$ cat config.mk
export PLATFORM = asap7
export DESIGN_NAME = spi_responder
export DESIGN_NICKNAME = d
export VERILOG_FILES = /design/src/rtl/spi_pkg.sv /design/src/rtl/spi_sync.sv /design/src/rtl/spi_responder.sv
export SDC_FILE = /design/constraint.sdc
export NUM_CORES = 1
export LEC_CHECK = 0
export ABC_AREA = 1
export BUFFER_PORTS_ARGS = -buffer_cell BUFx2_ASAP7_75t_R
export CORE_MARGIN = 0.5
export CORE_UTILIZATION = 45
export CORNER = BC
export DETAILED_ROUTE_END_ITERATION = 16
export PLACE_DENSITY = 0.72
export SYNTH_ARGS = -nofsm -noshare
export SYNTH_HDL_FRONTEND = slang
export SYNTH_SLANG_ARGS = --single-unit
$ cat constraint.sdc
# times in ps, capacitances in fF
create_clock -name clk -period 290 [get_ports clk]
set_clock_uncertainty 15 [all_clocks]
set_input_delay 58 -clock clk [delete_from_list [all_inputs] [get_ports clk]]
set_output_delay 58 -clock clk [all_outputs]
set_load 3 [all_outputs]
$ cat src/rtl/spi_pkg.sv
// spi_pkg: shared SPI responder constants, FSM states and command-word layout.
package spi_pkg;
  localparam int SPI_WIDTH = 16;
  localparam int SPI_SYNC_STAGES = 2;
  typedef enum logic {IDLE, ACTIVE} spi_state_t;
  typedef struct packed {
    logic [3:0]  opcode;
    logic [11:0] payload;
  } spi_cmd_t;
endpackage

$ cat src/rtl/spi_sync.sv
// spi_sync: multi-flop input synchronizer with level, rise and fall outputs.
module spi_sync #(
  parameter int   STAGES = 2,
  parameter logic INIT = 1'b0
) (
  input  logic clk,
  input  logic reset,
  input  logic d,
  output logic level,
  output logic rise,
  output logic fall
);
  logic [STAGES-1:0] chain;
  logic hist;
  always_ff @(posedge clk or posedge reset)
    if (reset) begin
      chain <= {STAGES{INIT}};
      hist <= INIT;
    end else begin
      chain <= {chain[STAGES-2:0], d};
      hist <= chain[STAGES-1];
    end
  assign level = chain[STAGES-1];
  assign rise = level & ~hist;
  assign fall = ~level & hist;
endmodule

$ cat src/rtl/spi_responder.sv
// spi_responder: SPI mode-0 responder in the clk domain; define SPI_ECHO_EN to echo the previous rx word.
module spi_responder
  import spi_pkg::*;
#(
  parameter int WIDTH = SPI_WIDTH,
  parameter int SYNC_STAGES = SPI_SYNC_STAGES
) (
  input  logic             clk,
  input  logic             reset,
  input  logic             sck,
  input  logic             sdi,
  input  logic             cs_n,
  output logic             sdo,
  input  logic [WIDTH-1:0] tx_data,
  output logic             tx_load,
  output logic [WIDTH-1:0] rx_data,
  output logic             rx_valid,
  output logic             frame_err
);
  localparam int CW = $clog2(WIDTH + 2);
  localparam logic [CW-1:0] LAST = CW'(WIDTH - 1);
  localparam logic [CW-1:0] FULL = CW'(WIDTH);
  localparam logic [CW-1:0] OVER = CW'(WIDTH + 1);
  spi_state_t state, state_n;
  logic [CW-1:0] cnt;
  logic [WIDTH-1:0] tx_sr, tx_word, rx_word;
  logic [WIDTH-2:0] rx_sr;
  logic sck_rise, sck_fall, sdi_s, cs_rise, cs_fall;
  logic [3:0] unused_sync;
  spi_sync #(.STAGES(SYNC_STAGES), .INIT(1'b0)) u_sck (
    .clk(clk), .reset(reset), .d(sck), .level(unused_sync[0]), .rise(sck_rise), .fall(sck_fall));
  spi_sync #(.STAGES(SYNC_STAGES), .INIT(1'b0)) u_sdi (
    .clk(clk), .reset(reset), .d(sdi), .level(sdi_s), .rise(unused_sync[1]), .fall(unused_sync[2]));
  spi_sync #(.STAGES(SYNC_STAGES), .INIT(1'b1)) u_cs (
    .clk(clk), .reset(reset), .d(cs_n), .level(unused_sync[3]), .rise(cs_rise), .fall(cs_fall));
`ifdef SPI_ECHO_EN
  logic unused_tx;
  assign unused_tx = ^tx_data;
  assign tx_word = rx_data;
`else
  assign tx_word = tx_data;
`endif
  assign rx_word = {rx_sr, sdi_s};
  always_comb begin
    state_n = state;
    tx_load = 1'b0;
    frame_err = 1'b0;
    if (state == IDLE && cs_fall) begin
      state_n = ACTIVE;
      tx_load = 1'b1;
    end else if (state == ACTIVE && cs_rise) begin
      state_n = IDLE;
      frame_err = (cnt != '0) && (cnt != FULL);
    end
  end
  // cs_n rise takes priority over any sck edge seen in the same cycle
  always_ff @(posedge clk or posedge reset)
    if (reset) begin
      state <= IDLE;
      cnt <= '0;
      tx_sr <= '0;
      rx_sr <= '0;
      rx_data <= '0;
      rx_valid <= 1'b0;
      sdo <= 1'b0;
    end else begin
      state <= state_n;
      rx_valid <= 1'b0;
      if (tx_load) begin
        tx_sr <= tx_word;
        sdo <= tx_word[WIDTH-1];
        cnt <= '0;
      end else if (state == ACTIVE && cs_rise) begin
        sdo <= 1'b0;
      end else if (state == ACTIVE) begin
        if (sck_rise) begin
          rx_sr <= rx_word[WIDTH-2:0];
          cnt <= (cnt == OVER) ? cnt : cnt + 1'b1;
          if (cnt == LAST) begin
            rx_data <= rx_word;
            rx_valid <= 1'b1;
          end
        end
        if (sck_fall) begin
          tx_sr <= tx_sr << 1;
          sdo <= (cnt < FULL) ? tx_sr[WIDTH-2] : 1'b0;
        end
      end
    end
endmodule

### After elaboration in Yosys (flattened, before gate mapping)

Index checks and enable logic that the tools add are counted.

| cells by class | value |
|---|---|
| add/sub/neg operators | 1 |
| order comparisons | 1 |
| equality and inequality tests | 5 |
| muxes and demuxes | 24 |
| bitwise operators | 11 |
| reductions and logical operators | 15 |

Operators by type and width:

| cell | number |
|---|---|
| 15-bit 2-to-1 mux | 4 |
| 5-bit 2-to-1 mux | 5 |
| 1-bit 2-to-1 mux | 15 |
| 4-bit AND reduction | 2 |
| 2-bit nonzero test | 4 |
| 1-bit inverter | 7 |
| 3-bit nonzero test | 2 |
| 5-bit by 1-bit adder with 5-bit output (second input constant) | 1 |
| 5-bit by 4-bit equality test with 1-bit output (second input constant) | 1 |
| 5-bit equality test (second input constant) | 1 |
| 5-bit less-than comparator (second input constant) | 1 |
| 5-bit != test (second input constant) | 1 |
| 5-bit AND reduction | 1 |
| 5-bit nonzero test | 1 |
| 1-bit bitwise AND | 4 |
| 2-bit != test (second input constant) | 2 |
| 1-bit logical AND | 3 |
| 3-bit AND reduction | 1 |
| 2-bit AND reduction | 1 |

| storage, ports and cells | value |
|---|---|
| register bits | 62 |
| input bits | 21 |
| output and inout bits | 20 |
| logic and storage cells | 69 |

### Longest topological paths before layout

Gate-level depths: netlist of run 1.

| depth | value |
|---|---|
| depth in word-level cells | 6 |
| gate-level depth with buffers | 9 |
| mapped depth without buffers | 7 |

### Hierarchy

Synthesis of run 1 repeated with hierarchy kept, for this count alone.

| unflattened totals | value |
|---|---|
| cells, all modules | 286 |
| area total of the unflattened synthesis | 44.163 sq um |

Modules (own cells, without submodules):

| module | times used | cells each | area each (sq um) | sequential area each (sq um) |
|---|---|---|---|---|
| spi_responder | 1 | 256 | 39.220 | 20.470 |
| spi_sync | 3 | 10 | 1.648 | 1.137 |

### Worst setup path before layout of run 1

OpenSTA, ideal clock, no wires.

| timing path | value |
|---|---|
| kind | register -> register |
| from | reg state |
| to | reg tx_sr[10] |
| library setup time | 15.2 ps |
| arrival | 169.4 ps |
| data required time | 259.8 ps |
| setup slack | 90.4 ps |
| cell stages (with the launch flop) | 8 |
| path buffers | 1 |
| period minus slack after synthesis | 199.6 ps |
| path through | DFFASRHQNx1 > INVx2 > AND3x2 > NAND2x1 > NAND2x2 > INVx2 > BUFx4f > OAI21x1 |

| between the ends | value |
|---|---|
| longest elaborated chain between the ends | 5 |
| elaborated cells between the ends (all ways) | 9 |
| classes of those cells | eq/ne (1); mux (2); bitwise (1); reduce/logical (5) |

Ends and longest elaborated chain:

| element | RTL line | source |
|---|---|---|
| from (decl) | spi_responder.sv:24 | `spi_state_t state, state_n;` |
| from (signal assigned) | spi_responder.sv:67 | `state <= state_n;` |
| 1-bit inverter | spi_responder.sv:48 | `if (state == IDLE && cs_fall) begin` |
| 1-bit logical AND | spi_responder.sv:48 |  |
| 1-bit 2-to-1 mux | spi_responder.sv:48 |  |
| 2-bit != test (no source line) or 2-bit nonzero test (tied branches) | -- |  |
| 3-bit AND reduction (no source line) | -- |  |
| to (signal assigned) | spi_responder.sv:70 | `tx_sr <= tx_word;` |
| to (signal assigned) | spi_responder.sv:85 | `tx_sr <= tx_sr << 1;` |
| to (decl) | spi_responder.sv:26 | `logic [WIDTH-1:0] tx_sr, tx_word, rx_word;` |

Parallel ways exist; a longest one is shown, timed or not.
A chain may end at the register's enable or synchronous reset.

### Worst setup path after layout of run 1

| timing path | value |
|---|---|
| from | reg u_cs.hist |
| to | out frame_err |

| between the ends | value |
|---|---|
| longest elaborated chain between the ends | 5 |
| elaborated cells between the ends (all ways) | 7 |
| classes of those cells | mux (2); bitwise (3); reduce/logical (2) |

Ends and longest elaborated chain:

| element | RTL line | source |
|---|---|---|
| from (decl) | spi_sync.sv:14 | `logic hist;` |
| from (signal assigned) | spi_sync.sv:21 | `hist <= chain[STAGES-1];` |
| 1-bit inverter | spi_sync.sv:24 | `assign rise = level & ~hist;` |
| 1-bit bitwise AND | spi_sync.sv:24 |  |
| 1-bit logical AND | spi_responder.sv:51 | `end else if (state == ACTIVE && cs_rise) begin` |
| 1-bit 2-to-1 mux | spi_responder.sv:51 |  |
| 1-bit 2-to-1 mux (*) | spi_responder.sv:48 |  |
| to (decl) | spi_responder.sv:18 | `output logic frame_err` |

Every way passes the cells marked *; elsewhere a longest branch is shown, timed or not.

==> results of run 1 <==
-- worst max-delay path by stage --
stage	slack (ps)	end	depth (start not counted)	start
after floorplan	51	u_cs.chain[0]	1	reset
after global placement	64	tx_sr[7]	6	state
after detailed placement	62	tx_sr[7]	6	state
after CTS	17	frame_err	4	u_cs.hist
after global routing	9	frame_err	4	u_cs.hist
final	19	frame_err	4	u_cs.hist
-- through the flow --
stage / instances / hold slack [ps] / cell area (µm²) / total power (µW) / util
after detailed placement: 472 / 16.4 / 53.0 / 763 / 0.525
final: 491 / 5.26 / 55.0 / 1010 / 0.545
after floorplan: 370 / 15.8 / 48.9 / 737 / -
after global routing: 491 / 1.25 / 55.0 / 1050 / 0.545
after CTS: 491 / 3.94 / 55.0 / 1020 / 0.545
after global placement: 472 / 15.9 / 53.0 / 757 / 0.525
-- kinds of logic after synthesis --
| group | synth area share |
|---|---|
| simple gates | 0.115 |
| buf+inv | 0.0911 |
| flops | 0.508 |
| compound gates | 0.282 |
| other cells | 0.000945 |
| xor+xnor | 0.00347 |
-- power breakdown --
part | internal, µW | switching [µW]
Sequential | 326 | 70.0
Clock | 140 | 117
Combinational | 150 | 209
Total | 616 | 396
-- per-layer routing --
layer | GRT usage | routed length [µm] | vias up
M5 | 0.0277 | 25 | 0
M4 | 0.0278 | 44 | 40
M6 | 0 | 0 | 0
M1 | - | - | 1139
M3 | 0.158 | 380 | 122
M7 | 0 | 0 | -
M2 | 0.191 | 297 | 1669
-- sequential cells by signal (all words and copies together) (netlist names), 2 cells and up --
name / flops
rx_data: 16
u_sck.chain: 2
u_cs.chain: 2
cnt: 5
u_sdi.chain: 2
rx_sr: 15
tx_sr: 15
-- cell type report --
cell class / count / area [µm²]
Tie cell: 62 / 2.71
Clock buffer: 15 / 1.72
Multi-Input combinational cell: 175 / 18.5
Sequential cell: 62 / 23.5
Tap cell: 74 / 2.16
Inverter: 52 / 2.43
Fill cell: 543 / 45.9
Timing Repair Buffer: 50 / 3.86
Clock inverter: 1 / 0.0875
-- cell usage after synthesis, drive strengths merged --
cell       instances
OAI21             66
OA21              13
NAND3              3
AO21              43
INV               52
DFFASRHQN         62
AND2               1
BUF               19
NOR2               8
AND3               5
AOI21              1
XOR2               1
OAI22              1
NOR3               4
TIEHI              1
NAND2             29
-- worst max-delay path, delay by kind of cell, from the launching register on --
kind | cells | cell delay (ps)
flip-flops | 1 | 48
AO/OA/AOI/OAI | 1 | 18
buffers and inverters | 2 | 61
AND/OR/NAND/NOR | 1 | 25
-- what timing repair did --
action	in CTS	in global routing
resized for setup	0	0
hold buffers	3	0
endpoints found under the setup margin	0	0
hold endpoints to repair	3	0
-- cells in the final DEF (no fill, tap or decap) --
master and n:
AND3x1_ASAP7_75t_R 4, AOI21x1_ASAP7_75t_R 1, AND2x2_ASAP7_75t_R 1, AND3x2_ASAP7_75t_R 1
INVx2_ASAP7_75t_R 6, BUFx8_ASAP7_75t_R 3, BUFx2_ASAP7_75t_R 53, NOR3x1_ASAP7_75t_R 4
NAND2x1_ASAP7_75t_R 25, BUFx6f_ASAP7_75t_R 2, NAND2x2_ASAP7_75t_R 4, BUFx12_ASAP7_75t_R 2
XOR2x2_ASAP7_75t_R 1, OAI21x1_ASAP7_75t_R 66, INVx1_ASAP7_75t_R 45, INVx4_ASAP7_75t_R 1
INVx6_ASAP7_75t_R 1, AO21x1_ASAP7_75t_R 43, OA21x2_ASAP7_75t_R 13, NOR2x2_ASAP7_75t_R 3
NAND3x1_ASAP7_75t_R 3, DFFASRHQNx1_ASAP7_75t_R 62, OAI22x1_ASAP7_75t_R 1, NOR2x1_ASAP7_75t_R 5
BUFx3_ASAP7_75t_R 5, TIEHIx1_ASAP7_75t_R 62
==> Implementation_results.wiki, run 1 <==
{| class="wikitable"
! Metric !! Value
|-
| Quantity of I/O buffers inserted on ports || 40
|-
| Setup Buffers After CTS || 0
|-
| Global-route congestion overflow total || 0
|-
| Final setup violating endpoints || 0
|-
| Cell taking the most area after synthesis || DFFASRHQNx1_ASAP7_75t_R
|-
| Reg-to-Reg Start || cnt[0]
|-
| Summed negative setup slack over all endpoints || 0 ps
|-
| Slowest stage cell, crit path || DFFASRHQNx1_ASAP7_75t_R
|-
| Via count of the first global-routing pass || 2907
|-
| Row count || 37
|-
| Number of warnings reported in the yosys synthesis log || 1
|-
| Worst hold path depth || 2
|-
| Sequence of cells on the critical path || INVx1, NOR3x1, OA21x2, BUFx2
|-
| Horizontal die dimension || 11.1 µm
|-
| Number of H-tree levels || 3
|-
| Setup repair after global routing missed its margin || false
|-
| Die Footprint || 124 µm²
|-
| Maximum buffer depth of the clock tree || 2
|-
| Setup slack of the worst register-to-register path || 55 ps
|-
| Total I/O pin count || 41
|-
| Gr usage total || 0.0819
|-
| Sequential area share after synthesis || 0.508
|-
| TritonCTS clock tree || built
|-
| Slew at the pin with the worst max-slew slack || 119 ps
|-
| Syn avg cell area || 0.150 µm²
|-
| Routed length per instance || 1.52 µm
|-
| 1st-iter DRT viols || 81
|-
| Type of the most critical hold path || in -> reg
|-
| Final hold vios || 0
|-
| Core region area || 101 µm²
|-
| Crit path capture type || output port
|-
| Kind of critical path || reg -> out
|-
| Total via count after detailed routing || 2970
|-
| Minimum setup slack in the final design || 18.7 ps
|-
| Number of remaining DRC errors || 0
|-
| Data required time of the critical path || 217 ps
|-
| Final HPWL DP || 530 µm
|-
| Worst-case vdd ir drop || 0.00516 V
|-
| Clock period minus final worst setup slack || 271 ps
|-
| Leading cell types by total area after synthesis || DFFASRHQNx1_ASAP7_75t_R, OAI21x1_ASAP7_75t_R, AO21x1_ASAP7_75t_R
|-
| Cts bufs inserted || 9
|-
| Initial core utilization || 0.459
|-
| Count of inserted antenna diode cells || 0
|-
| Clock root cell || BUFx2_ASAP7_75t_R
|-
| Fraction of final layout cells with drive strength greater than 1 || 0.230
|-
| Worst Min Path Start || sdi
|-
| Largest driver fanout on the critical path || 15
|-
| Final critical-path share of the clock period || 0.935
|-
| Max-slew violation count || 0
|-
| Maximum single-stage delay on the critical path || 48 ps
|-
| Total wirelength of the detailed-routed design || 747 µm
|-
| Result of the run || completed
|-
| Final weighted congestion of routability-driven global placement || 0.502
|-
| Maximum number of pins on one net before global-route repair || 34
|-
| Layout overhead on the synthesized area || 18.8%
|-
| Mean number of vias per cell || 6.05
|-
| Die H || 11.1 µm
|-
| End point of the most critical hold path || u_sdi.chain[0]
|-
| Setup Slack @ Placement || 62.2 ps
|-
| Max-cap violations || 0
|-
| Power density normalized to cell area || 18400 nW/µm²
|-
| R2R cell count || 7
|-
| ANT nets after route || 0
|-
| Wire length of the first global-routing pass || 1300 µm
|-
| Cells after synthesis || 309
|-
| Post-CTS clock slew at the launch and capture registers of the worst setup and hold paths || 22 ps
|-
| Area share of the leading cell type in the synthesized netlist || 0.508
|-
| Later-pin clock latency in the skew report || 47 ps
|-
| CP Launch Type || flip-flop
|-
| Arrival @ worst endpoint || 198 ps
|-
| Worst slew margin relative to its limit || 0.628
|-
| Count of different cell masters after synthesis || 25
|-
| Synthesized area || 46.3 µm²
|-
| Leakage power figure || 0.0242 µW
|-
| # clock sinks || 62
|-
| Post-synthesis sequential element count || 62
|-
| 1st-pass router iterations || 2
|-
| Top achievable clock speed || 3690 MHz
|-
| Terminus of the critical flop-to-flop path || rx_data[4]
|-
| Fin nets || 433
|}
No activity file was read; power rests on OpenSTA's default activity.
==> run 2: changes to the inputs <==
Settings changed: CORE_ASPECT_RATIO set to 1.25.
==> run 2 against run 1 <==
Compared with the run above:
- utilization is 0.88 points higher
- sequential share of layout area is 0.24 points lower
- sequential power hardly changed
- combinational power hardly changed
- non-clock buffer count is 1 higher
- routed wire length is 3.2% lower
- global-route usage hardly changed
- design area is 0.56% higher
- sequential cell count stayed put
- total power is 0.77% higher
- worst hold slack better by 1.4 ps
- die area is 0.12% higher
- critical path type unchanged
- largest cell class unchanged
- largest power group unchanged
==> Implementation_results.wiki, run 2 (same netlist as run 1, synthesis figures left out) <==
{| class="wikitable"
! Metric !! Value
|-
| ANT nets after route || 0 (unchanged)
|-
| Routed M3 length || 398 µm (+4.7%)
|-
| Final HPWL DP || 529 µm (-0.19%)
|-
| Layout overhead on the synthesized area || 19.5%
|-
| Row count || 41 (+11%)
|-
| Max FFs per register || 16 (unchanged)
|-
| Quantity of I/O buffers inserted on ports || 40 (unchanged)
|-
| Horizontal die dimension || 10.1 µm (-9.6%)
|-
| Switching fraction of total power || 0.388 (-0.00415)
|-
| Initial core utilization || 0.464 (+0.00482)
|-
| Clock period minus final worst setup slack || 272 ps (+0.402 ps)
|-
| Mean number of vias per cell || 5.88 (-2.8%)
|-
| Gr usage total || 0.0820 (+0.000107)
|-
| Routed length per instance || 1.45 µm (-5.0%)
|-
| Sequence of cells on the critical path || INVx1, NOR3x1, OA21x2, BUFx2
|-
| Worst-case vdd ir drop || 0.00392 V (-24%)
|-
| Kind of cell adding the most delay to the critical path || buffers and inverters
|-
| Max-cap violations || 0 (unchanged)
|-
| Total via count after detailed routing || 2941 (-0.98%)
|-
| Slew at the pin with the worst max-slew slack || 88.7 ps (-30.5 ps)
|-
| Post-CTS clock slew at the launch and capture registers of the worst setup and hold paths || 15 ps (-7 ps)
|-
| Register ranked first by flip-flop count || rx_data
|-
| Largest driver fanout on the critical path || 15 (unchanged)
|-
| Combinational Power Share || 0.351 (-0.004)
|-
| Maximum buffer depth of the clock tree || 2 (unchanged)
|-
| Summed negative setup slack over all endpoints || 0 ps (unchanged)
|-
| Overall power after layout || 1020 µW (+0.77%)
|-
| Top achievable clock speed || 3680 MHz (-0.15%)
|-
| Filler instances || 550 (+1.3%)
|-
| Worst slew margin relative to its limit || 0.723 (+0.0952)
|-
| Final hold vios || 0 (unchanged)
|-
| Cts bufs inserted || 9 (unchanged)
|-
| Number of remaining DRC errors || 0 (unchanged)
|-
| Final setup violating endpoints || 0 (unchanged)
|-
| Maximum number of pins on one net before global-route repair || 30 (-12%)
|-
| Die H || 12.3 µm (+11%)
|-
| Type of the most critical hold path || in -> reg
|-
| Total I/O pin count || 41 (unchanged)
|-
| Fraction of final layout cells with drive strength greater than 1 || 0.232 (+0.00184)
|-
| Leakage power figure || 0.0243 µW (+0.27%)
|-
| Final weighted congestion of routability-driven global placement || 0.527 (+5.0%)
|-
| TritonCTS clock tree || built
|-
| Power density normalized to cell area || 18400 nW/µm² (+0.22%)
|-
| Clock root cell || BUFx4_ASAP7_75t_R
|-
| Largest registers ranked by flip-flop count || rx_data (16), rx_sr (15), tx_sr (15)
|-
| Die Footprint || 124 µm² (+0.12%)
|-
| Maximum single-stage delay on the critical path || 47 ps (about the same)
|-
| Power dissipated by switching net loads || 395 µW (-0.29%)
|-
| Data required time of the critical path || 217 ps (about the same)
|-
| Global-route congestion overflow total || 0 (unchanged)
|-
| Arrival @ worst endpoint || 199 ps (about the same)
|-
| Via count of the first global-routing pass || 2937 (+1.0%)
|-
| Setup repair after global routing missed its margin || false
|-
| # clock sinks || 62 (unchanged)
|-
| Top library cells by usage in the layout, fill and taps aside || OAI21x1_ASAP7_75t_R, DFFASRHQNx1_ASAP7_75t_R, TIEHIx1_ASAP7_75t_R, INVx1_ASAP7_75t_R, BUFx2_ASAP7_75t_R
|-
| Count of inserted antenna diode cells || 0 (unchanged)
|-
| DR WL M4 || 54 µm (+23%)
|-
| Design internal power || 625 µW (+1.5%)
|-
| Total wirelength of the detailed-routed design || 723 µm (-3.2%)
|-
| 1st-pass router iterations || 4 (+2)
|-
| Later-pin clock latency in the skew report || 46 ps (about the same)
|-
| Slowest stage cell, crit path || DFFASRHQNx1_ASAP7_75t_R
|-
| Max-slew violation count || 0 (unchanged)
|-
| M2 routed wirelength after detailed routing || 248 µm (-16%)
|-
| Core region area || 99.8 µm² (-1.0%)
|-
| Number of H-tree levels || 3 (unchanged)
|-
| Leading cell type in the layout, fill and taps excluded || OAI21x1_ASAP7_75t_R
|-
| Buf/Inv on CP || 2 (unchanged)
|-
| Clock network power share || 0.259 (+0.005)
|-
| Result of the run || completed
|-
| Final critical-path share of the clock period || 0.937 (+0.00139)
|-
| Fin nets || 434 (+0.23%)
|-
| 1st-iter DRT viols || 42 (-48%)
|-
| Kind of critical path || reg -> out
|-
| CP Launch Type || flip-flop
|-
| Part of the power in registers || 0.390 (about the same)
|-
| Crit path capture type || output port
|-
| Wire length of the first global-routing pass || 1280 µm (-1.5%)
|}
[run 2: changes by cell type in the layout (fill, tap and decap cells not counted)]
| cell | previous run | this run |
|---|---|---|
| BUFx4_ASAP7_75t_R | 0 | 9 |
| BUFx2_ASAP7_75t_R | 53 | 45 |
| BUFx3_ASAP7_75t_R | 5 | 7 |
| BUFx6f_ASAP7_75t_R | 2 | 1 |
| BUFx8_ASAP7_75t_R | 3 | 1 |
| INVx3_ASAP7_75t_R | 0 | 2 |
| INVx4_ASAP7_75t_R | 1 | 0 |
[run 2: per-stage QoR]
step | hold slack [ps] | util | area (µm²) | setup WS (ps) | cells
after global routing | 3.65 | 0.554 | 55.3 | 8.24 | 500
final | 6.66 | 0.554 | 55.3 | 18.3 | 500
after global placement | 16.3 | 0.533 | 53.2 | 62.3 | 481
after floorplan | 15.8 | - | 48.9 | 50.7 | 370
after CTS | 5.47 | 0.554 | 55.3 | 17.4 | 500
after detailed placement | 16.6 | 0.533 | 53.2 | 60.0 | 481
[run 2: cell type report]
cell class | count | area (µm²) | share of cell area
multi-input combinational | 175 | 18.5 | 0.335
inverter | 52 | 2.43 | 0.0440
clock buffer | 14 | 1.71 | 0.0308
clock inverter | 2 | 0.146 | 0.00264
tap | 82 | 2.39 | 0.0432
sequential | 62 | 23.5 | 0.425
tie | 62 | 2.71 | 0.0490
timing repair buffer | 51 | 3.89 | 0.0704
[run 2: power by group through the flow]
stage               Combinational (µW)  Clock (µW)  Sequential (µW)
floorplan                          352           0              385
global placement                   354           0              403
detailed placement                 357           0              405
CTS                                359         267              398
global route                       378         277              403
finish                             358         264              398
[run 2: final timing paths]
check / from / to / slack (ps) / depth (start not counted)
max in group asynchronous: reset / rx_data[11] / 183 / 3
max: u_cs.hist / frame_err / 18 / 4
min: sck / u_sck.chain[0] / 7 / 2
min reg2reg: u_sdi.chain[0] / u_sdi.chain[1] / 17 / 1
max reg2reg: state / rx_data[1] / 54 / 7
min in group asynchronous: reset / tx_sr[10] / 11 / 2
[run 2: per-layer routing]
metal	track usage	part of all wire	vias up
M1	-	-	1141
M7	0	0	-
M2	0.167	0.34	1633
M4	0.0219	0.075	29
M5	0.0378	0.032	0
M3	0.175	0.55	138
M6	0	0	0
[run 2: worst register-to-register path, stage delays in order, from the launching register on]
cell and delay [ps]:
DFFASRHQNx1_ASAP7_75t_R 58, NOR2x1_ASAP7_75t_R 14, NAND2x1_ASAP7_75t_R 15, INVx2_ASAP7_75t_R 23, NAND2x2_ASAP7_75t_R 44, NOR2x2_ASAP7_75t_R 31
INVx6_ASAP7_75t_R 19, OAI21x1_ASAP7_75t_R 13
[run 2: timing repair]
| action | 4_1_cts | 5_1_grt |
|---|---|---|
| gates resized for setup | 0 | 0 |
| hold endpoints to repair | 3 | 0 |
| hold buffers | 3 | 0 |
| setup buffers | 0 | 0 |
==> run 3: changes to the inputs <==
Settings changed: CELL_PAD_IN_SITES_DETAIL_PLACEMENT set to 0, CELL_PAD_IN_SITES_GLOBAL_PLACEMENT set to 1, PLACE_DENSITY 0.72 to 0.84.
==> run 3 against run 2 <==
Compared with the run above:
- routed wire length fell by 0.14%
- largest power group unchanged
- highest routed layer unchanged
- combinational power about the same
- global-route usage decreased by 0.34 points
- register-to-register slack improved by 4 ps
- sequential power about the same
- clock power shrank 3%
- largest cell class unchanged
- critical path type unchanged
- via count shrank 1.3%
==> Implementation_results.wiki, run 3 (same netlist as run 1, synthesis figures left out) <==
{| class="wikitable"
! Metric !! Value
|-
| Final hold vios || 0 (unchanged)
|-
| Quantity of I/O buffers inserted on ports || 40 (unchanged)
|-
| Core region area || 99.8 µm² (unchanged)
|-
| ANT nets after route || 0 (unchanged)
|-
| Register ranked first by flip-flop count || rx_data
|-
| Fin nets || 433 (-0.23%)
|-
| Die Footprint || 124 µm² (unchanged)
|-
| # clock sinks || 62 (unchanged)
|-
| Max-cap violations || 0 (unchanged)
|-
| Number of remaining DRC errors || 0 (unchanged)
|-
| Maximum single-stage delay on the critical path || 46 ps (about the same)
|-
| Clock period minus final worst setup slack || 269 ps (-2.61 ps)
|-
| Layout overhead on the synthesized area || 19.2%
|-
| Total I/O pin count || 41 (unchanged)
|-
| Final critical-path share of the clock period || 0.928 (-0.00899)
|-
| CP Launch Type || flip-flop
|-
| Slowest stage cell, crit path || DFFASRHQNx1_ASAP7_75t_R
|-
| TritonCTS clock tree || built
|-
| Largest registers ranked by flip-flop count || rx_data (16), rx_sr (15), tx_sr (15)
|-
| Leakage power figure || 0.0242 µW (-0.27%)
|-
| Total via count after detailed routing || 2903 (-1.3%)
|-
| 1st-iter DRT viols || 60 (+43%)
|-
| Top achievable clock speed || 3720 MHz (+0.97%)
|-
| Crit path capture type || output port
|-
| Maximum number of pins on one net before global-route repair || 36 (+20%)
|-
| Initial core utilization || 0.464 (unchanged)
|-
| Top library cells by usage in the layout, fill and taps aside || OAI21x1_ASAP7_75t_R, DFFASRHQNx1_ASAP7_75t_R, TIEHIx1_ASAP7_75t_R, INVx1_ASAP7_75t_R, BUFx2_ASAP7_75t_R
|-
| Row count || 41 (unchanged)
|-
| Max-slew violation count || 0 (unchanged)
|-
| Clock root cell || BUFx4_ASAP7_75t_R
|-
| Wire length of the first global-routing pass || 1240 µm (-3.0%)
|-
| Gr usage total || 0.0786 (-0.00339)
|-
| Via count of the first global-routing pass || 2788 (-5.1%)
|-
| Kind of critical path || reg -> out
|-
| Later-pin clock latency in the skew report || 45 ps (about the same)
|-
| Cts bufs inserted || 9 (unchanged)
|-
| Mean number of vias per cell || 5.84 (-0.70%)
|-
| Leading cell type in the layout, fill and taps excluded || OAI21x1_ASAP7_75t_R
|-
| Die H || 12.3 µm (unchanged)
|-
| Worst slew margin relative to its limit || 0.697 (-0.0256)
|-
| Fraction of final layout cells with drive strength greater than 1 || 0.227 (-0.00555)
|-
| Worst-case vdd ir drop || 0.00440 V (+12%)
|-
| Post-CTS clock slew at the launch and capture registers of the worst setup and hold paths || 15 ps (about the same)
|-
| Final weighted congestion of routability-driven global placement || 0.529 (+0.51%)
|-
| Arrival @ worst endpoint || 196 ps (-3 ps)
|-
| Count of inserted antenna diode cells || 0 (unchanged)
|-
| Final setup violating endpoints || 0 (unchanged)
|-
| Result of the run || completed
|-
| Max FFs per register || 16 (unchanged)
|-
| Summed negative setup slack over all endpoints || 0 ps (unchanged)
|-
| Largest driver fanout on the critical path || 15 (unchanged)
|-
| Slew at the pin with the worst max-slew slack || 96.9 ps (+8.18 ps)
|-
| Area after detailed placement || 53.2 µm² (about the same)
|-
| Setup Slack @ Placement || 60.6 ps (+0.579 ps)
|-
| Number of H-tree levels || 3 (unchanged)
|-
| Global-route congestion overflow total || 0 (unchanged)
|-
| 1st-pass router iterations || 2 (-2)
|-
| Routed length per instance || 1.45 µm (+0.46%)
|-
| Type of the most critical hold path || in -> reg
|-
| Finished Core Util || 0.553 (-0.00131)
|-
| Horizontal die dimension || 10.1 µm (unchanged)
|-
| Final HPWL DP || 527 µm (-0.45%)
|-
| Maximum buffer depth of the clock tree || 2 (unchanged)
|-
| Post-layout instance area || 55.2 µm² (-0.24%)
|-
| Sequence of cells on the critical path || INVx1, NOR3x1, OA21x2, BUFx2
|-
| Total wirelength of the detailed-routed design || 722 µm (-0.14%)
|-
| Power density normalized to cell area || 18300 nW/µm² (-0.57%)
|-
| Minimum setup slack in the final design || 20.9 ps (+2.61 ps)
|-
| Setup repair after global routing missed its margin || false
|-
| Data required time of the critical path || 217 ps (about the same)
|}
==> run 3: worst paths after layout <==
check | start | cells past startpoint | to | slack [ps]
worst max-delay path | u_cs.hist | 4 | frame_err | 21
max in group asynchronous | reset | 3 | cnt[1] | 178
min in group asynchronous | reset | 2 | tx_sr[8] | 14
worst min-delay path | cs_n | 2 | u_cs.chain[0] | 7
worst min register to register | u_sck.chain[0] | 1 | u_sck.chain[1] | 16
worst max register to register | state | 7 | tx_sr[3] | 58
==> run 3: layer usage <==
| layer | part of all wire | wire length, µm | global-route usage | up-vias |
|---|---|---|---|---|
| M7 | 0 | 0 | 0 | - |
| M2 | 0.36 | 263 | 0.166 | 1628 |
| M6 | 0 | 0 | 0 | 0 |
| M1 | - | - | - | 1137 |
| M4 | 0.062 | 45 | 0.0203 | 28 |
| M3 | 0.54 | 390 | 0.166 | 110 |
| M5 | 0.032 | 23 | 0.0341 | 0 |
==> run 3: what timing repair did <==
item	4_1_cts	5_1_grt
hold endpoints to repair	3	0
gates resized for setup	0	0
hold buffers	3	0
setup buffers	0	0
==> run 3: worst max-delay path: cells and delay by family (launching register included) <==
kind,cells,cell delay (ps)
buf+inv,2,60
flops,1,46
simple gates,1,25
compound gates,1,18
==> run 3: report_power, final <==
part           switching, µW  internal (µW)
combinational            208            149
sequential              70.8            328
clock                    108            147
==> run 3: cell type report <==
cell class	instances	area [µm²]
Tap cell	82	2.39
Fill cell	567	44.7
Multi-Input combinational cell	175	18.5
Inverter	52	2.43
Timing Repair Buffer	50	3.86
Sequential cell	62	23.5
Tie cell	62	2.71
Clock buffer	14	1.75
==> run 3: metrics by stage <==
stage | hold WS, ps | std cells | total power [µW]
6_report | 7.24 | 497 | 1010
5_1_grt | 4.98 | 497 | 1050
4_1_cts | 6.67 | 497 | 1020
3_5_place_dp | 16.8 | 480 | 763
3_3_place_gp | 16.7 | 480 | 759
2_1_floorplan | 15.8 | 370 | 737
